===== src/rtl/sample_iterator_pkg.sv =====
// Shared raster definitions for the sample iterator: FSM states, MSAA mode
// encodings and the per-mode sample step.
package sample_iterator_pkg;

    typedef enum logic [0:0] {
        WAIT_STATE,
        TEST_STATE
    } state_e;

    localparam logic [3:0] SUBSAMP_1X  = 4'b1000;
    localparam logic [3:0] SUBSAMP_4X  = 4'b0100;
    localparam logic [3:0] SUBSAMP_16X = 4'b0010;
    localparam logic [3:0] SUBSAMP_64X = 4'b0001;

    // Grid pitch in fixed point; anything not one-hot falls back to 1x.
    function automatic logic [31:0] subsample_step(input logic [3:0] mode,
                                                   input int unsigned radix);
        logic [31:0] step;
        case (mode)
            SUBSAMP_4X:  step = 32'd1 << (radix - 1);
            SUBSAMP_16X: step = 32'd1 << (radix - 2);
            SUBSAMP_64X: step = 32'd1 << (radix - 3);
            default:     step = 32'd1 << radix;
        endcase
        return step;
    endfunction

endpackage


===== src/rtl/sample_stepper.sv =====
// Raster-order sample walker: holds the current (x,y) and the box limits,
// flags the final sample and computes the next position.
module sample_stepper #(
    parameter int unsigned SIGFIG = 24
) (
    input  logic                         clk,
    input  logic                         rst,
    input  logic                         load_i,
    input  logic                         advance_i,
    input  logic [1:0][1:0][SIGFIG-1:0] box_i,
    input  logic [SIGFIG-1:0]            step_i,
    output logic [1:0][SIGFIG-1:0]       sample_o,
    output logic                         last_o
);

    logic signed [SIGFIG-1:0] x_q, x_d;
    logic signed [SIGFIG-1:0] y_q, y_d;
    logic signed [SIGFIG-1:0] llx_q, llx_d;
    logic signed [SIGFIG-1:0] urx_q, urx_d;
    logic signed [SIGFIG-1:0] ury_q, ury_d;

    always_comb begin
        x_d   = x_q;
        y_d   = y_q;
        llx_d = llx_q;
        urx_d = urx_q;
        ury_d = ury_q;
        if (load_i) begin
            x_d   = box_i[0][0];
            y_d   = box_i[0][1];
            llx_d = box_i[0][0];
            urx_d = box_i[1][0];
            ury_d = box_i[1][1];
        end else if (advance_i) begin
            // Signed compares: boxes may sit left of / below the origin.
            if (x_q < urx_q) begin
                x_d = x_q + step_i;
            end else if (y_q < ury_q) begin
                x_d = llx_q;
                y_d = y_q + step_i;
            end
        end
    end

    always_ff @(posedge clk or negedge rst) begin
        if (!rst) begin
            x_q   <= '0;
            y_q   <= '0;
            llx_q <= '0;
            urx_q <= '0;
            ury_q <= '0;
        end else begin
            x_q   <= x_d;
            y_q   <= y_d;
            llx_q <= llx_d;
            urx_q <= urx_d;
            ury_q <= ury_d;
        end
    end

    assign sample_o[0] = x_q;
    assign sample_o[1] = y_q;
    assign last_o      = (x_q == urx_q) && (y_q == ury_q);

endmodule


===== src/rtl/sample_iterator.sv =====
// Walks every grid sample of a bounding box in raster order, one per cycle,
// holding the bounding-box stage off while a triangle is being walked.
module sample_iterator
    import sample_iterator_pkg::*;
#(
    parameter int unsigned SIGFIG = 24,
    parameter int unsigned RADIX  = 10,
    parameter int unsigned VERTS  = 3,
    parameter int unsigned AXIS   = 3,
    parameter int unsigned COLORS = 3
) (
    input  logic                                        clk,
    input  logic                                        rst,
    input  logic signed [VERTS-1:0][AXIS-1:0][SIGFIG-1:0] tri_R13S,
    input  logic        [COLORS-1:0][SIGFIG-1:0]          color_R13U,
    input  logic signed [1:0][1:0][SIGFIG-1:0]            box_R13S,
    input  logic                                        validTri_R13H,
    input  logic [3:0]                                  subSample_RnnnnU,
    output logic                                        halt_RnnnnL,
    output logic signed [VERTS-1:0][AXIS-1:0][SIGFIG-1:0] tri_R14S,
    output logic        [COLORS-1:0][SIGFIG-1:0]          color_R14U,
    output logic signed [1:0][SIGFIG-1:0]                 sample_R14S,
    output logic                                        validSamp_R14H
);

    state_e state_q, state_d;
    logic   valid_q, valid_d;
    logic   load, advance, last;
    logic   [SIGFIG-1:0] step;

    logic [VERTS-1:0][AXIS-1:0][SIGFIG-1:0] tri_q;
    logic [COLORS-1:0][SIGFIG-1:0]          color_q;
    logic [1:0][SIGFIG-1:0]                 sample;

    assign step = SIGFIG'(subsample_step(subSample_RnnnnU, RADIX));

    always_comb begin
        state_d = state_q;
        valid_d = valid_q;
        load    = 1'b0;
        advance = 1'b0;
        unique case (state_q)
            WAIT_STATE: begin
                valid_d = 1'b0;
                if (validTri_R13H) begin
                    load    = 1'b1;
                    valid_d = 1'b1;
                    state_d = TEST_STATE;
                end
            end
            TEST_STATE: begin
                // New triangles are ignored here; upstream is halted.
                advance = 1'b1;
                if (last) begin
                    valid_d = 1'b0;
                    state_d = WAIT_STATE;
                end
            end
            default: begin
                valid_d = 1'b0;
                state_d = WAIT_STATE;
            end
        endcase
    end

    always_ff @(posedge clk or negedge rst) begin
        if (!rst) begin
            state_q <= WAIT_STATE;
            valid_q <= 1'b0;
            tri_q   <= '0;
            color_q <= '0;
        end else begin
            state_q <= state_d;
            valid_q <= valid_d;
            if (load) begin
                tri_q   <= tri_R13S;
                color_q <= color_R13U;
            end
        end
    end

    sample_stepper #(
        .SIGFIG(SIGFIG)
    ) u_stepper (
        .clk      (clk),
        .rst      (rst),
        .load_i   (load),
        .advance_i(advance),
        .box_i    (box_R13S),
        .step_i   (step),
        .sample_o (sample),
        .last_o   (last)
    );

    assign halt_RnnnnL    = (state_q == WAIT_STATE);
    assign validSamp_R14H = valid_q;
    assign tri_R14S       = tri_q;
    assign color_R14U     = color_q;
    assign sample_R14S    = sample;

endmodule


===== config.mk =====
export PLATFORM = asap7
export DESIGN_NAME = sample_iterator
export DESIGN_NICKNAME = d
export VERILOG_FILES = /design/src/rtl/sample_iterator_pkg.sv /design/src/rtl/sample_stepper.sv /design/src/rtl/sample_iterator.sv
export SDC_FILE = /design/constraint.sdc
export NUM_CORES = 1
export LEC_CHECK = 0
export BUFFER_PORTS_ARGS = -buffer_cell BUFx2_ASAP7_75t_R
export CAP_MARGIN = 10
export CORE_MARGIN = 1
export CORE_UTILIZATION = 40
export CORNER = BC
export CTS_CLUSTER_SIZE = 8
export DETAILED_ROUTE_END_ITERATION = 8
export PLACE_DENSITY = 0.69
export SETUP_SLACK_MARGIN = 50.0
export SLEW_MARGIN = 0
export SYNTH_ARGS = -nofsm -noshare
export SYNTH_HDL_FRONTEND = slang
export SYNTH_SLANG_ARGS = --single-unit

===== constraint.sdc =====
# times in ps, capacitances in fF
create_clock -name clk -period 1080 [get_ports clk]
set_input_delay 108 -clock clk [delete_from_list [all_inputs] [get_ports clk]]
set_output_delay 108 -clock clk [all_outputs]
set_load 1 [all_outputs]

=== Word level (Yosys, flattened, before mapping) ===
Index checks and enable logic that the tools add are counted.

* Register bits after elaboration: 410
* Latch bits: 0
* RAM bits: 0
* Memory bits (read-only): 0
* Input port bits: 391
* Output and inout bits: 338
* Memories kept: 0

* Add/subtract/negate cells: 2
* Multiply operators: 0
* Divide/modulo/power cells: 0
* Order comparisons: 2
* Eq/ne operators: 7
* Shifts and indexed selects: 0
* Muxes and demuxes: 16
* Bitwise logic cells: 1
* Reduce and logical (&&, ||, !) cells: 6

{| class="wikitable"
|+ Operator list
! kind !! number
|-
| $mux 24 || 8
|-
| $add 24x11->24 || 2
|-
| $eq 24x24->1 || 2
|-
| $lt 24x24->1 || 2
|-
| $pmux 11 s3 || 1
|-
| $mux 1 || 5
|-
| $eq 4x1->1 const B || 1
|-
| $eq 4x2->1 const B || 1
|-
| $eq 4x3->1 const B || 1
|-
| $pmux 1 s2 || 2
|-
| $reduce_bool 2->1 || 2
|-
| $reduce_and 3->1 || 1
|-
| $reduce_bool 3->1 || 1
|-
| $ne 2x1->1 const B || 1
|-
| $ne 2x2->1 const B || 1
|-
| $reduce_and 2->1 || 1
|-
| $logic_and 1x1->1 || 1
|-
| $not 1->1 || 1
|}

=== Logic depth before layout (Yosys ltp) ===
Gate-level depths: netlist of run 1.

* Depth in word-level cells: 7
* Mapped depth: 16

=== By module ===
From an unflattened synthesis of run 1, not the netlist that was laid out.

* Cells, all modules: 2395
* Area, all modules: 333.649 um2

{| class="wikitable"
|+ Modules (own cells, without submodules)
! module !! times used !! cells an instance !! area an instance (um2) !! sequential area each (um2)
|-
| sample_iterator || 1 || 1271 || 186.318 || 109.933
|-
| sample_stepper || 1 || 1124 || 147.331 || 45.490
|}

=== Worst setup path before layout of run 1 ===
Ideal clock, no wire load.

* Kind: in2reg
* Start: input port subSample_RnnnnU[0]
* End: register u_stepper.x_q[22]
* Library setup time: 15.4 ps
* Arrival time: 447.4 ps
* Setup slack: 617.2 ps
* Cell stages on the path: 16
* Cells stage by stage: INVx1 > OR4x1 > NOR2x1 > OAI21x1 > MAJx2 > INVx1 > FAx1 > OR5x1 > OR4x1 > OR3x1 > OR3x1 > XNOR2x2 > NOR2x1 > AO221x1 > OR4x1 > OAI21x1

* Longest elaborated chain between the ends: 6

{| class="wikitable"
|+ RTL lines
! item !! line !! source
|-
| start, declared || sample_iterator.sv:18 || <nowiki>input logic [3:0] subSample_RnnnnU,</nowiki>
|-
| $eq 4x1->1, or another cell as far along || sample_iterator_pkg.sv:19 || <nowiki>case (mode)</nowiki>
|-
| $pmux 11 s3 (*) || sample_iterator_pkg.sv:19 ||
|-
| $add 24x11->24 (*) || sample_stepper.sv:37 || <nowiki>x_d = x_q + step_i;</nowiki>
|-
| $mux 24 (*) || sample_stepper.sv:36 || <nowiki>if (x_q < urx_q) begin</nowiki>
|-
| $mux 24 (*) || sample_stepper.sv:34 || <nowiki>end else if (advance_i) begin</nowiki>
|-
| $mux 24 (*) || sample_stepper.sv:28 || <nowiki>if (load_i) begin</nowiki>
|-
| end signal, assigned || sample_stepper.sv:47 || <nowiki>x_q <= '0;</nowiki>
|-
| end signal, assigned || sample_stepper.sv:53 || <nowiki>x_q <= x_d;</nowiki>
|-
| end, declared || sample_stepper.sv:16 || <nowiki>logic signed [SIGFIG-1:0] x_q, x_d;</nowiki>
|}

Every way passes the cells marked *; elsewhere a longest branch is shown, timed or not. The select of a mux whose other input is x is not followed.
A chain may end at the register's enable or synchronous reset.

=== Final worst setup path of run 1 ===
* Start: input port validTri_R13H
* End: register color_q, in the netlist color_R14U[32]

* Longest elaborated chain between the ends: 2

{| class="wikitable"
|+ RTL lines
! item !! line !! source
|-
| start, declared || sample_iterator.sv:17 || <nowiki>input logic validTri_R13H,</nowiki>
|-
| $mux 1 || sample_iterator.sv:45 || <nowiki>if (validTri_R13H) begin</nowiki>
|-
| $mux 1 || sample_iterator.sv:42 || <nowiki>unique case (state_q)</nowiki>
|-
| end signal, assigned || sample_iterator.sv:77 || <nowiki>color_q <= color_R13U;</nowiki>
|-
| end, declared || sample_iterator.sv:32 || <nowiki>logic [COLORS-1:0][SIGFIG-1:0] color_q;</nowiki>
|}

Every way passes these cells.

==> impl_metrics.env, run 1 <==
export IMPL_die_area_um2=837.9
export IMPL_fin_area_um2=379.2
export IMPL_grt_use_total_pct=11.61
export IMPL_yosysTopAreaCellShare_pct=53.51
export IMPL_reg2reg_setup_slack_ps=635
export IMPL_crit_top_cell="BUFx6f"
export IMPL_syn_avg_cell_area_um2=0.1423
export IMPL_irDropWorstVdd_mv=2.013
export IMPL_min_path_type="primary input to async pin"
export IMPL_cp_cell_sequence="BUFx5 > BUFx6f > NAND2x2 > BUFx6f > BUFx16f > AO21x1"
export IMPL_synthCells=2041
export IMPL_fin_util_pct=52.75
export IMPL_wl_um=8472
export IMPL_period_share_pct=45.45
export IMPL_rr_worst_depth=4
export IMPL_cts_setup_buffers=0
export IMPL_clkLatencyLatePin_ps=80
export IMPL_avgViaCountPerCell=7.109
export IMPL_yosys_warnings=1
export IMPL_die_h_um=28.95
export IMPL_outcome="finished, violations left"
export IMPL_required_ps=1137
export IMPL_rsz0062_at_grt="false"
export IMPL_dr_pass1_iters=5
export IMPL_slowest_stage="NAND2x2"
export IMPL_rows=99
export IMPL_skew_ps=9.987
export IMPL_start_kind="primary input"
export IMPL_synth_cell_types=44
export IMPL_startpoint="validTri_R13H"
export IMPL_clkSinkCount=410
export IMPL_io_pins=729
export IMPL_synth_flop_cell="DFFASRHQNx1"
export IMPL_nets=3504
export IMPL_tightestPinTransition_ps=335.9
export IMPL_vias=23880
export IMPL_clockBufferDepth=3
export IMPL_worstPathArrival_ps=548
export IMPL_drt_iter0_markers=664
export IMPL_synthToLayoutAreaGrowth_pct=30.56
export IMPL_worst_hold_slack_ps=29.56
export IMPL_ant_nets=0
export IMPL_cts_tree="built"
export IMPL_end_kind="register"
export IMPL_slew_limit_headroom_pct=-4.954
export IMPL_synth_seq_cells=410
export IMPL_power_leakage_nw=212.5
export IMPL_start_util_pct=40.41
export IMPL_n_antenna_cell=0
export IMPL_gp_congestion=0.5839
export IMPL_crit_fanout=138
export IMPL_cts_hold_buf=0
export IMPL_finalHoldViolCount=0
export IMPL_dpl_hpwl_um=6162
export IMPL_synthesis_area_um2=290.4
export IMPL_post_route_min_period_ps=490.8
export IMPL_grt_pass1_vias=21730
export IMPL_cts_buffers=57
export IMPL_drive_gt1_share_pct=31.98
export IMPL_die_w_um=28.95
export IMPL_ys_seq_area_share_pct=53.51
export IMPL_violations="max-slew violations"
export IMPL_portBuffers=728
export IMPL_cap_violations=0
export IMPL_core_area_um2=718.8
export IMPL_slew_violations=32
export IMPL_critPathKind="primary input to register"
export IMPL_synth_top_area_cell="DFFASRHQNx1"
export IMPL_clkTransAtPathRegs_ps=8
export IMPL_r2r_start="state_q"
export IMPL_reg2reg_to="color_R14U[32]"
export IMPL_power_density_mw_per_mm2=3221
export IMPL_h_tree_depth=2
export IMPL_root_buffer="BUFx8"
export IMPL_place_area_um2=359.7
export IMPL_drc=0
export IMPL_max_freq_ghz=2.037
export IMPL_synthArstFlopShare_pct=100.0
export IMPL_mostFrequentLayoutCells="BUFx2 (726), DFFASRHQNx1 (410), TIEHIx1 (410)"
export IMPL_setup_violations=0
export IMPL_finalSetupTns_ps=0
export IMPL_wire_per_inst_um=2.522
export IMPL_layout_commonest_cell="BUFx2"
export IMPL_overflow=0
export IMPL_netlist_top_cells_area="DFFASRHQNx1 (54%), AO21x1 (12%), AND3x1 (10%)"
export IMPL_grt_pass1_wl_um=12430
export IMPL_cpPeakStageDelay_ps=107
export IMPL_grt_max_degree=164
export IMPL_cts_resized=0
==> report_power, final <==
group	total, W	switching [W]	leakage (nW)	internal [W]
sequential	0.000366	0.0000123	42.7	0.000353
clock	0.000728	0.000257	18.3	0.000472
combinational	0.000127	0.0000681	151	0.0000592
==> how the worst max path moves through the flow <==
| stage | to | slack (ps) | cells after the start |
|---|---|---|---|
| floorplan | u_stepper.x_q[22] | 617 | 16 |
| global placement | u_stepper.x_q[22] | 576 | 17 |
| detailed placement | u_stepper.x_q[17] | 571 | 7 |
| CTS | u_stepper.x_q[17] | 642 | 5 |
| global route | tri_R14S[118] | 598 | 6 |
| finish | color_R14U[32] | 589 | 6 |
==> state kept, by name (all words and copies together) (netlist names) <==
signal,count
u_stepper.y_q,24
u_stepper.x_q,24
validSamp_R14H,1
tri_R14S,216
u_stepper.urx_q,24
u_stepper.ury_q,24
u_stepper.llx_q,24
color_R14U,72
state_q,1
==> synth_stat cells (all sizes together) (20+ instances only) <==
cell type / count
AO21: 402
OR3: 25
NOR2: 47
AND3: 333
OR2: 20
INV: 382
XNOR2: 38
OA211: 34
BUF: 143
OA21: 34
DFFASRHQN: 410
AND2: 25
==> routing by layer <==
layer  wire length [um]  up-vias  global-route usage (%)
M1                    -     8407                       -
M6                    2        2                       0
M5                  578        8                   4.333
M2                 2759    12900                   26.01
M3                 3734     2059                   21.44
M4                 1396      508                   5.937
M7                    1        -                       0
==> per-stage QoR <==
| stage | cells | power, W | setup slack [ps] |
|---|---|---|---|
| 2_1_floorplan | 2450 | 0.0004386 | 617.2 |
| 3_3_place_gp | 3295 | 0.0004966 | 575.5 |
| 3_5_place_dp | 3295 | 0.0004972 | 571.0 |
| 4_1_cts | 3356 | 0.001226 | 641.8 |
| 5_1_grt | 3359 | 0.001257 | 597.5 |
| 6_report | 3359 | 0.001221 | 589.2 |
==> cell type report <==
class / count / area, um2
Sequential cell: 410 / 155.4
Multi-Input combinational cell: 1105 / 107.5
Inverter: 382 / 16.87
Fill cell: 3637 / 339.6
Clock inverter: 4 / 1.006
Clock buffer: 57 / 17.55
Timing Repair Buffer: 743 / 55.70
Tie cell: 410 / 17.93
Tap cell: 248 / 7.232
==> worst max-delay path, delay by kind of cell <==
| kind | cells | cell delay [ps] |
|---|---|---|
| buffers and inverters | 4 | 146 |
| AO/OA/AOI/OAI | 1 | 28 |
| AND/OR/NAND/NOR | 1 | 107 |
==> kinds of logic (layout without fill, tap and decap cells) <==
| kind of cell | count (synthesis) | after routing | synth area share [%] |
|---|---|---|---|
| DFF | 410 | 410 | 53.51 |
| xor gates and xnor gates | 42 | 42 | 2.329 |
| AOI/OAI and AO/OA | 562 | 562 | 19.06 |
| buffers and inverters | 525 | 1186 | 9.508 |
| other | 1 | 410 | 0.01506 |
| adders and majority gates | 8 | 8 | 0.4618 |
| and+or+nand+nor | 493 | 493 | 15.11 |
No activity file was read; power rests on OpenSTA's default activity.
==> run 2, diff against run 1 <==
==> constraint.sdc (replaced) <==
# times in ps, capacitances in fF
create_clock -name clk -period 480 [get_ports clk]
set_input_delay 48 -clock clk [delete_from_list [all_inputs] [get_ports clk]]
set_output_delay 48 -clock clk [all_outputs]
set_load 1 [all_outputs]
==> run 2 against run 1 <==
Final cell count is 16% higher. Core utilization grew 5.4 points. Sequential share of layout area decreased by 3.8 points. Flip-flop and latch count unchanged. Cell area rose by 10%. First-iteration DRC count increased by 5.7%. Count of clock-buffer cells in the layout up 2. The run still ends with max-slew violations unresolved. Wire length rose by 8.1%. Sequential power increased by 120%. Clock power rose by 130%.
==> impl_metrics.env, run 2 (synthesized netlist as in run 1, its figures left out) <==
export IMPL_io_pins=729
export IMPL_max_freq_ghz=2.411
export IMPL_mostFrequentLayoutCells="BUFx2 (1255), DFFASRHQNx1 (410), TIEHIx1 (410)"
export IMPL_pwr_share_clk_pct=57.6
export IMPL_grt_max_degree=164
export IMPL_ant_nets=0
export IMPL_finalSetupTns_ps=0
export IMPL_largest_register_ffs=216
export IMPL_internal_power_w=0.002085
export IMPL_skew_ps=12.40
export IMPL_violations="max-slew violations"
export IMPL_setup_violations=0
export IMPL_power_leakage_nw=235.8
export IMPL_grt_pass1_wl_um=13500
export IMPL_fillers=3371
export IMPL_wire_per_inst_um=2.351
export IMPL_rsz0062_at_grt="false"
export IMPL_dr_pass1_iters=4
export IMPL_drt_iter0_markers=702
export IMPL_cp_cell_sequence="BUFx3 > BUFx6f > BUFx6f > BUFx2"
export IMPL_placed_cells=3305
export IMPL_grt_pass1_vias=24670
export IMPL_nets=4042
export IMPL_power_switching_w=0.0007726
export IMPL_dpl_hpwl_um=6320
export IMPL_finalHoldViolCount=0
export IMPL_rows=99
export IMPL_crit_fanout=106
export IMPL_end_kind="primary output"
export IMPL_start_kind="register"
export IMPL_wl_um=9161
export IMPL_portBuffers=728
export IMPL_pwr_share_comb_pct=13.6
export IMPL_avgViaCountPerCell=6.922
export IMPL_crit_top_cell="BUFx6f"
export IMPL_clockBufferDepth=3
export IMPL_cts_buffers=57
export IMPL_clkSinkCount=410
export IMPL_seqPwrFrac_pct=28.8
export IMPL_tightestPinTransition_ps=391.1
export IMPL_start_util_pct=40.41
export IMPL_power_density_mw_per_mm2=6835
export IMPL_layout_commonest_cell="BUFx2"
export IMPL_die_area_um2=837.9
export IMPL_clkTransAtPathRegs_ps=8
export IMPL_vias=26970
export IMPL_slowest_stage="BUFx2"
export IMPL_irDropWorstVdd_mv=4.736
export IMPL_worstPathArrival_ps=367
export IMPL_grt_use_total_pct=12.54
export IMPL_h_tree_depth=2
export IMPL_required_ps=432
export IMPL_core_area_um2=718.8
export IMPL_cts_setup_buffers=0
export IMPL_swShare_pct=27.03
export IMPL_critPathKind="register to primary output"
export IMPL_post_route_min_period_ps=414.7
export IMPL_die_h_um=28.95
export IMPL_power_w=0.002858
export IMPL_drc=0
export IMPL_synthToLayoutAreaGrowth_pct=43.96
export IMPL_cap_violations=0
export IMPL_outcome="finished, violations left"
export IMPL_min_path_type="primary input to register"
export IMPL_n_antenna_cell=0
export IMPL_cts_tree="built"
export IMPL_period_share_pct=86.39
export IMPL_overflow=0
export IMPL_root_buffer="BUFx8"
export IMPL_gp_congestion=0.5942
export IMPL_clkLatencyLatePin_ps=81
export IMPL_cpPeakStageDelay_ps=50
export IMPL_drive_gt1_share_pct=42.01
export IMPL_slew_violations=58
export IMPL_fin_cells=3897
export IMPL_slew_limit_headroom_pct=-22.23
export IMPL_die_w_um=28.95
## run 2: through the flow
stage | utilization (%) | setup WS (ps) | area (um2) | hold WS [ps]
2_1_floorplan | - | 77.24 | 308.3 | 31.10
3_3_place_gp | 50.15 | 45.34 | 360.5 | 37.32
3_5_place_dp | 50.15 | 42.59 | 360.5 | 37.75
4_1_cts | 58.08 | 73.24 | 417.5 | 0.05203
5_1_grt | 58.17 | 74.98 | 418.1 | 0.09858
6_report | 58.17 | 65.31 | 418.1 | 2.789
## run 2: final timing paths
| kind | depth (start not counted) | start | endpoint | slack (ps) |
|---|---|---|---|---|
| setup / recovery | 4 | state_q | halt_RnnnnL | 65 |
| hold / removal | 3 | box_R13S[44] | u_stepper.y_q[20] | 3 |
| setup reg to reg | 14 | u_stepper.x_q[8] | u_stepper.x_q[22] | 91 |
| hold reg to reg | 1 | u_stepper.llx_q[8] | u_stepper.llx_q[8] | 38 |
| max in group asynchronous | 5 | rst | color_R14U[4] | 338 |
| min in group asynchronous | 4 | rst | tri_R14S[32] | 18 |
## run 2: worst max-delay path, delay by kind of cell (launching register included)
kind | cells | cell delay (ps)
buf+inv | 4 | 141
flops | 1 | 43
## run 2: layer usage
layer	up-vias	wire (um)	track usage [%]
M1	9484	-	-
M6	4	9	0.06649
M7	-	11	0.1405
M3	2601	4277	25.00
M5	12	502	3.635
M2	14340	2839	27.57
M4	529	1522	5.444
## run 2: power groups by stage
stage / combinational (W) / clock (W) / sequential [W]
after floorplan: 0.000162 / 0 / 0.000825
after global placement: 0.000283 / 0 / 0.000835
after detailed placement: 0.000285 / 0 / 0.000836
after CTS: 0.000381 / 0.00166 / 0.000822
after global routing: 0.000402 / 0.00171 / 0.000823
final: 0.000388 / 0.00165 / 0.000823
## run 2: repair_timing
action / CTS / global route
endpoints found under the hold margin: 427 / 0
resized for setup: 0 / 0
hold buffers: 529 / 0
## run 2: layout make-up
type,instances,area [um2],area share (%)
clock buffers,59,18.20,4.352
clock inverters,2,0.2479,0.05928
inverters,382,16.87,4.034
multi-input cells,1105,107.5,25.71
flip-flops and latches,410,155.4,37.17
well taps,248,7.232,1.729
tie cells,410,17.93,4.289
repair buffers,1281,94.76,22.66
